File: config.mk
export PLATFORM = asap7
export DESIGN_NAME = w5300_tx_sched
export DESIGN_NICKNAME = d
export VERILOG_FILES = /design/src/rtl/w5300_tx_sched.sv
export SDC_FILE = /design/constraint.sdc
export NUM_CORES = 1
export LEC_CHECK = 0
export BUFFER_PORTS_ARGS = -buffer_cell BUFx2_ASAP7_75t_R
export CAP_MARGIN = 5
export CORE_MARGIN = 0.5
export CORE_UTILIZATION = 49
export CORNER = TC
export CTS_BUF_LIST = BUFx4_ASAP7_75t_R BUFx8_ASAP7_75t_R
export CTS_CLUSTER_SIZE = 20
export DETAILED_ROUTE_END_ITERATION = 10
export GPL_TIMING_DRIVEN = 0
export PLACE_DENSITY_LB_ADDON = 0.12
export SYNTH_ARGS = -nofsm -noshare
export SYNTH_HDL_FRONTEND = slang
export SYNTH_SLANG_ARGS = --single-unit
File: constraint.sdc
# times in ps, capacitances in fF
create_clock -name clk -period 840 [get_ports clk]
set_input_delay 84 -clock clk [delete_from_list [all_inputs] [get_ports clk]]
set_output_delay 84 -clock clk [all_outputs]
set_load 3 [all_outputs]
File: src/rtl/w5300_tx_sched.sv
// Round-robin scheduler that shares the single w5300_entry TX path between
// two requesters. It latches the winner's destination and size, issues a
// one-cycle tx_req, follows the busy_n handshake and returns a done or fail
// pulse to the winner. After each transfer it enforces a fixed idle gap.
module w5300_tx_sched #(
  parameter int CLK_FREQ   = 100,  // MHz
  parameter int TIMEOUT_MS = 10,
  parameter int ACK_CYCLES = 16,
  parameter int GAP_CYCLES = 4
) (
  input  logic        clk,
  input  logic        rst_n,
  input  logic        req_0,
  input  logic        req_1,
  input  logic [31:0] ip_0,
  input  logic [31:0] ip_1,
  input  logic [15:0] port_0,
  input  logic [15:0] port_1,
  input  logic [31:0] size_0,
  input  logic [31:0] size_1,
  input  logic        busy_n,
  input  logic [2:0]  err_code,
  output logic        tx_req,
  output logic [31:0] dest_ip,
  output logic [15:0] dest_port,
  output logic [31:0] tx_data_size,
  output logic        buf_sel,
  output logic        grant_0,
  output logic        grant_1,
  output logic        done_0,
  output logic        done_1,
  output logic        fail_0,
  output logic        fail_1,
  output logic [2:0]  last_err
);

  localparam logic [2:0] S_IDLE      = 3'd0;
  localparam logic [2:0] S_LOAD      = 3'd1;
  localparam logic [2:0] S_REQ       = 3'd2;
  localparam logic [2:0] S_WAIT_ACK  = 3'd3;
  localparam logic [2:0] S_WAIT_DONE = 3'd4;
  localparam logic [2:0] S_FINISH    = 3'd5;
  localparam logic [2:0] S_GAP       = 3'd6;

  // Terminal counter values; the counter is shared by WAIT_ACK, WAIT_DONE
  // and GAP since those phases never overlap.
  localparam logic [31:0] XFER_LAST = 32'(CLK_FREQ * 1000 * TIMEOUT_MS - 1);
  localparam logic [31:0] ACK_LAST  = 32'(ACK_CYCLES - 1);
  localparam logic [31:0] GAP_LAST  = 32'((GAP_CYCLES > 0) ? GAP_CYCLES - 1 : 0);

  // Failure codes reported on last_err by the scheduler itself.
  localparam logic [2:0] ERR_ZERO_SIZE = 3'b111;
  localparam logic [2:0] ERR_ACK_TO    = 3'b110;
  localparam logic [2:0] ERR_XFER_TO   = 3'b101;

  logic [2:0]  state;
  logic [31:0] cnt;
  logic        last_served;  // requester granted most recently
  logic        sel;          // requester owning the current transfer
  logic        pick;
  logic [31:0] sel_size;
  logic        fin_go;
  logic        fin_fail;
  logic [2:0]  fin_code;

  // Arbitration choice and the decision to end the current transfer.
  always_comb begin
    // NOTE: every signal driven here gets a default first, so no path through
    // the case statement can leave a value held and infer a latch.
    pick     = req_1;
    sel_size = sel ? size_1 : size_0;
    fin_go   = 1'b0;
    fin_fail = 1'b0;
    fin_code = 3'b000;

    if (req_0 && req_1) begin
      pick = ~last_served;
    end

    case (state)
      S_LOAD: begin
        // A zero-byte payload never reaches w5300_entry.
        if (sel_size == '0) begin
          fin_go   = 1'b1;
          fin_fail = 1'b1;
          fin_code = ERR_ZERO_SIZE;
        end
      end
      S_WAIT_ACK: begin
        if (busy_n && (cnt >= ACK_LAST)) begin
          fin_go   = 1'b1;
          fin_fail = 1'b1;
          fin_code = ERR_ACK_TO;
        end
      end
      S_WAIT_DONE: begin
        // A busy_n rise on the timeout cycle still counts as completion.
        if (busy_n) begin
          fin_go   = 1'b1;
          fin_fail = (err_code != 3'b000);
          fin_code = err_code;
        end else if (cnt >= XFER_LAST) begin
          fin_go   = 1'b1;
          fin_fail = 1'b1;
          fin_code = ERR_XFER_TO;
        end
      end
      default: ;
    endcase
  end

  // Transfer sequencer: grant, load, request, handshake, result, gap.
  always_ff @(posedge clk or negedge rst_n) begin
    if (!rst_n) begin
      state        <= S_IDLE;
      cnt          <= '0;
      last_served  <= 1'b1;
      sel          <= 1'b0;
      tx_req       <= 1'b0;
      dest_ip      <= '0;
      dest_port    <= '0;
      tx_data_size <= '0;
      buf_sel      <= 1'b0;
      grant_0      <= 1'b0;
      grant_1      <= 1'b0;
      done_0       <= 1'b0;
      done_1       <= 1'b0;
      fail_0       <= 1'b0;
      fail_1       <= 1'b0;
      last_err     <= '0;
    end else begin
      // NOTE: state is updated with non-blocking assignments so every branch
      // below reads the values from before this clock edge.
      tx_req <= 1'b0;
      done_0 <= 1'b0;
      done_1 <= 1'b0;
      fail_0 <= 1'b0;
      fail_1 <= 1'b0;

      if (fin_go) begin
        state  <= S_FINISH;
        done_0 <= !fin_fail && !sel;
        done_1 <= !fin_fail && sel;
        fail_0 <= fin_fail && !sel;
        fail_1 <= fin_fail && sel;
        if (fin_fail) begin
          last_err <= fin_code;
        end
      end

      case (state)
        S_IDLE: begin
          if (req_0 || req_1) begin
            sel     <= pick;
            grant_0 <= !pick;
            grant_1 <= pick;
            state   <= S_LOAD;
          end
        end
        S_LOAD: begin
          dest_ip      <= sel ? ip_1 : ip_0;
          dest_port    <= sel ? port_1 : port_0;
          tx_data_size <= sel_size;
          buf_sel      <= sel;
          cnt          <= '0;
          if (!fin_go) begin
            tx_req <= 1'b1;
            state  <= S_REQ;
          end
        end
        S_REQ: begin
          // The REQ cycle itself counts towards the acknowledge budget.
          cnt   <= 32'd1;
          state <= S_WAIT_ACK;
        end
        S_WAIT_ACK: begin
          if (!busy_n) begin
            cnt   <= '0;
            state <= S_WAIT_DONE;
          end else if (!fin_go) begin
            cnt <= cnt + 32'd1;
          end
        end
        S_WAIT_DONE: begin
          if (!fin_go) begin
            cnt <= cnt + 32'd1;
          end
        end
        S_FINISH: begin
          last_served <= sel;
          grant_0     <= 1'b0;
          grant_1     <= 1'b0;
          cnt         <= '0;
          state       <= (GAP_CYCLES == 0) ? S_IDLE : S_GAP;
        end
        S_GAP: begin
          if (cnt >= GAP_LAST) begin
            cnt   <= '0;
            state <= S_IDLE;
          end else begin
            cnt <= cnt + 32'd1;
          end
        end
        default: state <= S_IDLE;
      endcase
    end
  end

endmodule

==> impl_results.md, run 1 <==
* CP arrival at 525 ps
* Crit share post-route at 55.8%
* Nets at 1446
* GRT Util Overall at 12.6%
* Final clock skew at 5.28 ps
* Area delta synth->final at 29.7%
* Sequential share of the synthesized area at 43.4%
* Total Power at 1.03 mW
* Routed Antenna Nets at 0
* First-pass GRT wire length at 4260 um
* Grt total ovfl at 0
* Ratio of cells with drive above 1 in the final layout at 38.2%
* Max Clk Rate at 2130 MHz
* Initial DRC Count at 160
* TritonRoute pass-1 iters at 4
* Vias post-DR at 9635
* # DRC at 0
* Peak VDD IR at 0.00230 V
* Fin. Hold Viols at 0
* Reg2reg setup slack at 371 ps
* Mean post-synth cell area at 0.128 um^2
* GP Congestion at 0.599
* Post-CTS Setup Bufs at 0
* Starting Density at 50.0%
* Routed M3 length at 1250 um
* DP HPWL at 2160 um
* Max_slew headroom at 70.6%
* Clock Sink Count at 128
* CTS clk-pin slew, worst paths at 17 ps
* Core area at 224 um^2
* Crit. End Element: flop
* Hold_ws at 13.8 ps
* Max cap viols at 0
* WL/cell at 1.96 um
* Worst-path cell chain: OR4x1, OR5x1, OR5x1, OR5x1, OR4x1, BUFx6f, OR4x1, AOI21x1
* Layout fillers at 1271
* Unrepaired setup endpoints after global routing: false
* Synth Register Bits at 128
* Ys Warns at 1
* Setup tns final at 0 ps
* CTS tree: done
* Rows at 55
* Critical-path top delay cell: DFFASRHQNx1
* WP data required at 896 ps
* Root Buffer: BUFx4
* Longest Clk Path Bufs at 2
* Hold Path Class: input port to async pin
* Max incr delay on CP at 80 ps
* PD cells at 7110 mW/mm^2
* Status: completed
* Clock buffer count from CTS at 17
* Least-Margin Pin Slew at 93.9 ps
* M4 WL post-DR at 348 um
* Endpoints failing setup at 0
* CP Launch Type: flop
* IO Pins at 259
* Pins over their slew limit at 0
* WL final at 2750 um
* Port Buffers at 258
* Antenna cells at 0
* Final min period at 469 ps
* H-tree levels at 4
* Worst-Skew Late Latency at 79 ps
* Number of global-route vias before repair at 8809
* Wire length on M2 at 1030 um
* Post_cts resized at 0
* Chip width at 16.1 um
* Cell Area, Synth at 112 um^2
* Pin count of the biggest net entering global routing at 39
* Synth unique cells at 26
* Main synth FF type: DFFASRHQNx1
* Die height at 16.1 um
* Leak pwr at 107 nW
* DR vias/cell at 6.88
* DIE AREA at 260 um^2
* WS Path Type: flop to flop
* Post-CTS Hold Buffers at 0
* Synth async-reset ratio at 100%
* Worst-path fanout max at 10
* Cells after Synth at 871
-- final timing paths --
| path | startpoint | cells past startpoint | to |
|---|---|---|---|
| max | cnt[1] | 8 | cnt[22] |
| min | rst_n | 1 | cnt[27] |
| max reg2reg | cnt[1] | 8 | cnt[22] |
| min reg2reg | dest_ip[4] | 1 | dest_ip[4] |
| max in group asynchronous | rst_n | 4 | dest_ip[2] |
| min in group clk | busy_n | 3 | state[2] |
-- cell type report --
class                           count  area [um^2]  share of cell area (%)
Inverter                          192         8.40                    5.79
Multi-Input combinational cell    501         51.2                    35.3
Timing Repair Buffer              261         19.9                    13.7
Tap cell                          110         3.21                    2.21
Clock inverter                     14         1.56                    1.07
Clock buffer                       18         3.00                    2.07
Buffer                             49         3.72                    2.56
Tie cell                          128         5.60                    3.86
Sequential cell                   128         48.5                    33.4
-- cells in the mapped netlist, types with 2 or more instances --
| master | count | area (um^2) |
|---|---|---|
| AND2x2 | 20 | 1.75 |
| AND3x1 | 18 | 1.57 |
| AND4x1 | 12 | 1.22 |
| AND5x1 | 11 | 1.28 |
| AO21x1 | 31 | 2.71 |
| AO221x1 | 2 | 0.292 |
| AO32x1 | 2 | 0.233 |
| AOI21x1 | 91 | 10.6 |
| AOI22x1 | 2 | 0.292 |
| BUFx2 | 47 | 3.43 |
| BUFx6f | 2 | 0.292 |
| DFFASRHQNx1 | 128 | 48.5 |
| INVx1 | 192 | 8.40 |
| NAND2x1 | 88 | 7.70 |
| NOR2x1 | 23 | 2.01 |
| OA211x2 | 80 | 9.33 |
| OA21x2 | 35 | 3.57 |
| OAI21x1 | 4 | 0.467 |
| OR2x2 | 15 | 1.31 |
| OR3x1 | 29 | 2.54 |
| OR4x1 | 18 | 1.84 |
| OR5x1 | 17 | 1.98 |
-- worst max-delay path, delay by kind of cell (launching register included) --
family	cells	cell delay, ps
compound gates	1	13
simple gates	6	325
flops	1	80
buf+inv	1	26
-- kinds of logic (layout without fill, tap and decap cells) --
logic type,after synthesis,in the layout,synth area share [%]
AO/OA/AOI/OAI,249,249,24.9
XOR/XNOR,1,1,0.143
buffers and inverters,241,534,10.8
flip-flops,128,128,43.4
other,1,128,0.0391
AND/OR/NAND/NOR,251,251,20.7
-- routing by layer --
metal  GRT usage, %  share of wire (%)
M2             31.3                 38
M3             23.7                 45
M4             3.83                 13
M5             3.75                4.5
M6                0                  0
M7                0                  0
-- report_power, final --
group	switching (mW)	internal (mW)	total, mW
sequential	0.0466	0.264	0.311
clock	0.0809	0.0776	0.158
combinational	0.330	0.232	0.563
total	0.458	0.574	1.03
-- registers in the layout (all words and copies together), names as in the netlist, 3 cells and up --
register	flops
last_err	3
state	3
dest_ip	32
dest_port	16
cnt	32
tx_data_size	32
-- metrics by stage --
| step | setup WS (ps) | std cells | area, um^2 | util (%) |
|---|---|---|---|---|
| after floorplan | 402 | 998 | 117 | - |
| after global routing | 358 | 1401 | 145 | 64.9 |
| after detailed placement | 376 | 1369 | 141 | 62.8 |
| after global placement | 376 | 1366 | 139 | 62.3 |
| final | 371 | 1401 | 145 | 64.9 |
| after CTS | 375 | 1401 | 145 | 64.9 |
-- placed cells by master (no fill, tap or decap), types with 15 or more instances in the layout --
cell type / instances
TIEHIx1: 128
OR5x1: 17
INVx1: 192
AO21x1: 31
OR2x2: 15
NOR2x1: 23
AND3x1: 18
AND2x2: 20
AOI21x1: 91
OR4x1: 18
DFFASRHQNx1: 128
BUFx8: 16
OA211x2: 80
OA21x2: 35
OR3x1: 29
NAND2x1: 88
BUFx2: 304
Power figures use the tool's default switching activity.
==> inputs of run 2 (changes only) <==
==> constraint.sdc (replaced) <==
# times in ps, capacitances in fF
create_clock -name clk -period 475 [get_ports clk]
set_input_delay 47.5 -clock clk [delete_from_list [all_inputs] [get_ports clk]]
set_output_delay 47.5 -clock clk [all_outputs]
set_load 3 [all_outputs]
==> impl_results.md, run 2 (synthesized netlist as in run 1, its figures left out) <==
* Crit share post-route at 97.6% (was 55.8%)
* Final core utilization at 65.0% (was 64.9%)
* Initial DRC Count at 122 (was 160)
* Die height at 16.1 um (unchanged)
* WL/cell at 1.96 um (about the same)
* Commonest non-fill, non-tap cell in the layout: BUFx2 (unchanged)
* DIE AREA at 260 um^2 (unchanged)
* GP Congestion at 0.599 (unchanged)
* Post-Place Cells at 1369 (unchanged)
* GRT Util Overall at 12.6% (about the same)
* Total Power at 1.83 mW (was 1.03 mW)
* M4 WL post-DR at 338 um (was 348 um)
* Grt total ovfl at 0 (unchanged)
* Endpoints failing setup at 0 (unchanged)
* Final min period at 463 ps (was 469 ps)
* Rows at 55 (unchanged)
* Clock network fraction of total power at 15.3% (was 15.4%)
* Vias post-DR at 9593 (was 9635)
* Chip width at 16.1 um (unchanged)
* Starting Density at 50.0% (unchanged)
* Clock buffer count from CTS at 17 (unchanged)
* DR vias/cell at 6.83 (was 6.88)
* First-pass GRT wire length at 4270 um (was 4260 um)
* Net Sw Frac at 44.4% (about the same)
* Buf/Inv on CP at 2 (was 1)
* Fin worst setup slack at 11.6 ps (was 371 ps)
* Logic pwr share at 54.6% (was 54.5%)
* Max layer used: M5 (unchanged)
* CP Launch Type: flop (unchanged)
* H-tree levels at 4 (unchanged)
* Ratio of cells with drive above 1 in the final layout at 38.5% (was 38.2%)
* Max cap viols at 0 (unchanged)
* Worst slack, placed at 10.6 ps (was 376 ps)
* Reg power frac at 30.1% (about the same)
* CTS tree: done (unchanged)
* Status: completed (unchanged)
* Max incr delay on CP at 62 ps (was 80 ps)
* Largest registers: cnt: 32 flops, dest_ip: 32 flops, tx_data_size: 32 flops (unchanged)
* Post-DP Area at 141 um^2 (unchanged)
* Layout fillers at 1278 (was 1271)
* Design area at 145 um^2 (about the same)
* Psw at 0.810 mW (was 0.458 mW)
* Max Clk Rate at 2160 MHz (was 2130 MHz)
* Hold_ws at 5.49 ps (was 13.8 ps)
* Routed Antenna Nets at 0 (unchanged)
* Root Buffer: BUFx4 (unchanged)
* Setup tns final at 0 ps (unchanged)
* Pins over their slew limit at 0 (unchanged)
* Antenna cells at 0 (unchanged)
* PD cells at 12600 mW/mm^2 (was 7110 mW/mm^2)
* Worst-Skew Late Latency at 79 ps (about the same)
* Int Power at 1.02 mW (was 0.574 mW)
* Routed M3 length at 1250 um (about the same)
* Hold Path Class: input port to flop (was input port to async pin)
* Nets at 1450 (was 1446)
* Delay-heaviest family, CP: simple AND/OR/NAND/NOR gates (unchanged)
* Clock Sink Count at 128 (unchanged)
* Number of global-route vias before repair at 8827 (was 8809)
* Area delta synth->final at 30.0% (was 29.7%)
* Least-Margin Pin Slew at 138 ps (was 93.9 ps)
* Wire length on M2 at 1040 um (was 1030 um)
* Peak VDD IR at 0.00410 V (was 0.00230 V)
* Most frequent cells in the layout: BUFx2, INVx1, DFFASRHQNx1, TIEHIx1, AOI21x1 (unchanged)
* Post-Layout Cell Count at 1405 (was 1401)
* DP HPWL at 2160 um (unchanged)
* Core area at 224 um^2 (unchanged)
* Final clock skew at 5.51 ps (was 5.28 ps)
* Worst-path cell chain: BUFx6f, OR4x1, OR5x1, OR5x1, OR5x1, OR4x1, BUFx6f, OR4x1, AOI21x1 (was OR4x1, OR5x1, OR5x1, OR5x1, OR4x1, BUFx6f, OR4x1, AOI21x1)
* Pin count of the biggest net entering global routing at 39 (unchanged)
* Port Buffers at 258 (unchanged)
* Leak pwr at 107 nW (about the same)
* WP data required at 531 ps (was 896 ps)
* WL final at 2760 um (was 2750 um)
* Longest Clk Path Bufs at 2 (unchanged)
* TritonRoute pass-1 iters at 4 (unchanged)
* WS Path Type: flop to flop (unchanged)
* # DRC at 0 (unchanged)
* IO Pins at 259 (unchanged)
* Unrepaired setup endpoints after global routing: false (unchanged)
* Fin. Hold Viols at 0 (unchanged)
* Worst-path fanout max at 10 (unchanged)
* Max_slew headroom at 56.8% (was 70.6%)
* Critical-path top delay cell: OR5x1 (was DFFASRHQNx1)
* CP arrival at 520 ps (was 525 ps)
* CTS clk-pin slew, worst paths at 19 ps (was 17 ps)
* Crit. End Element: flop (unchanged)
-- run 2: what timing repair did --
item | CTS | global route
endpoints found under the hold margin | 29 | 0
gates resized for setup | 0 | 1
hold buffers | 3 | 0
endpoints found under the setup margin | 0 | 5
setup buffers | 0 | 1
-- run 2: worst paths after layout --
check                               to  slack [ps]  depth (start not counted)       start
max in group asynchronous   dest_ip[2]         358                          6       rst_n
setup / recovery               cnt[22]          12                          9      cnt[0]
min in group asynchronous      cnt[28]          13                          4       rst_n
hold / removal             dest_ip[19]           5                          4    ip_0[19]
hold reg to reg             dest_ip[4]          57                          1  dest_ip[4]
setup reg to reg               cnt[22]          12                          9      cnt[0]
-- run 2: worst reg2reg max path, stage delays in order (launching register included) --
cell	delay, ps
DFFASRHQNx1	60
BUFx6f	25
OR4x1	54
OR5x1	62
OR5x1	60
OR5x1	52
OR4x1	47
BUFx6f	26
OR4x1	42
AOI21x1	13
-- run 2: area by class of cell --
type                            instances  area (um^2)  share of cell area [%]
Buffer                                 49         3.72                    2.56
Clock buffer                           18         3.00                    2.06
Clock inverter                         14         1.56                    1.07
Inverter                              192         8.41                    5.78
Multi-Input combinational cell        501         51.2                    35.2
Sequential cell                       128         48.5                    33.4
Tap cell                              110         3.21                    2.21
Tie cell                              128         5.60                    3.85
Timing Repair Buffer                  265         20.2                    13.9
-- run 2: metal layers --
layer | GRT usage [%] | vias up
M7 | 0 | -
M2 | 31.3 | 5130
M6 | 0 | 0
M5 | 3.75 | 0
M1 | - | 3609
M3 | 23.8 | 712
M4 | 3.83 | 142
-- run 2: power groups by stage --
stage	clock (mW)	sequential, mW	combinational, mW
after CTS	0.283	0.550	0.996
after global routing	0.293	0.556	1.04
after detailed placement	0	0.557	0.994
after floorplan	0	0.546	0.744
final	0.280	0.549	0.996
after global placement	0	0.556	0.985
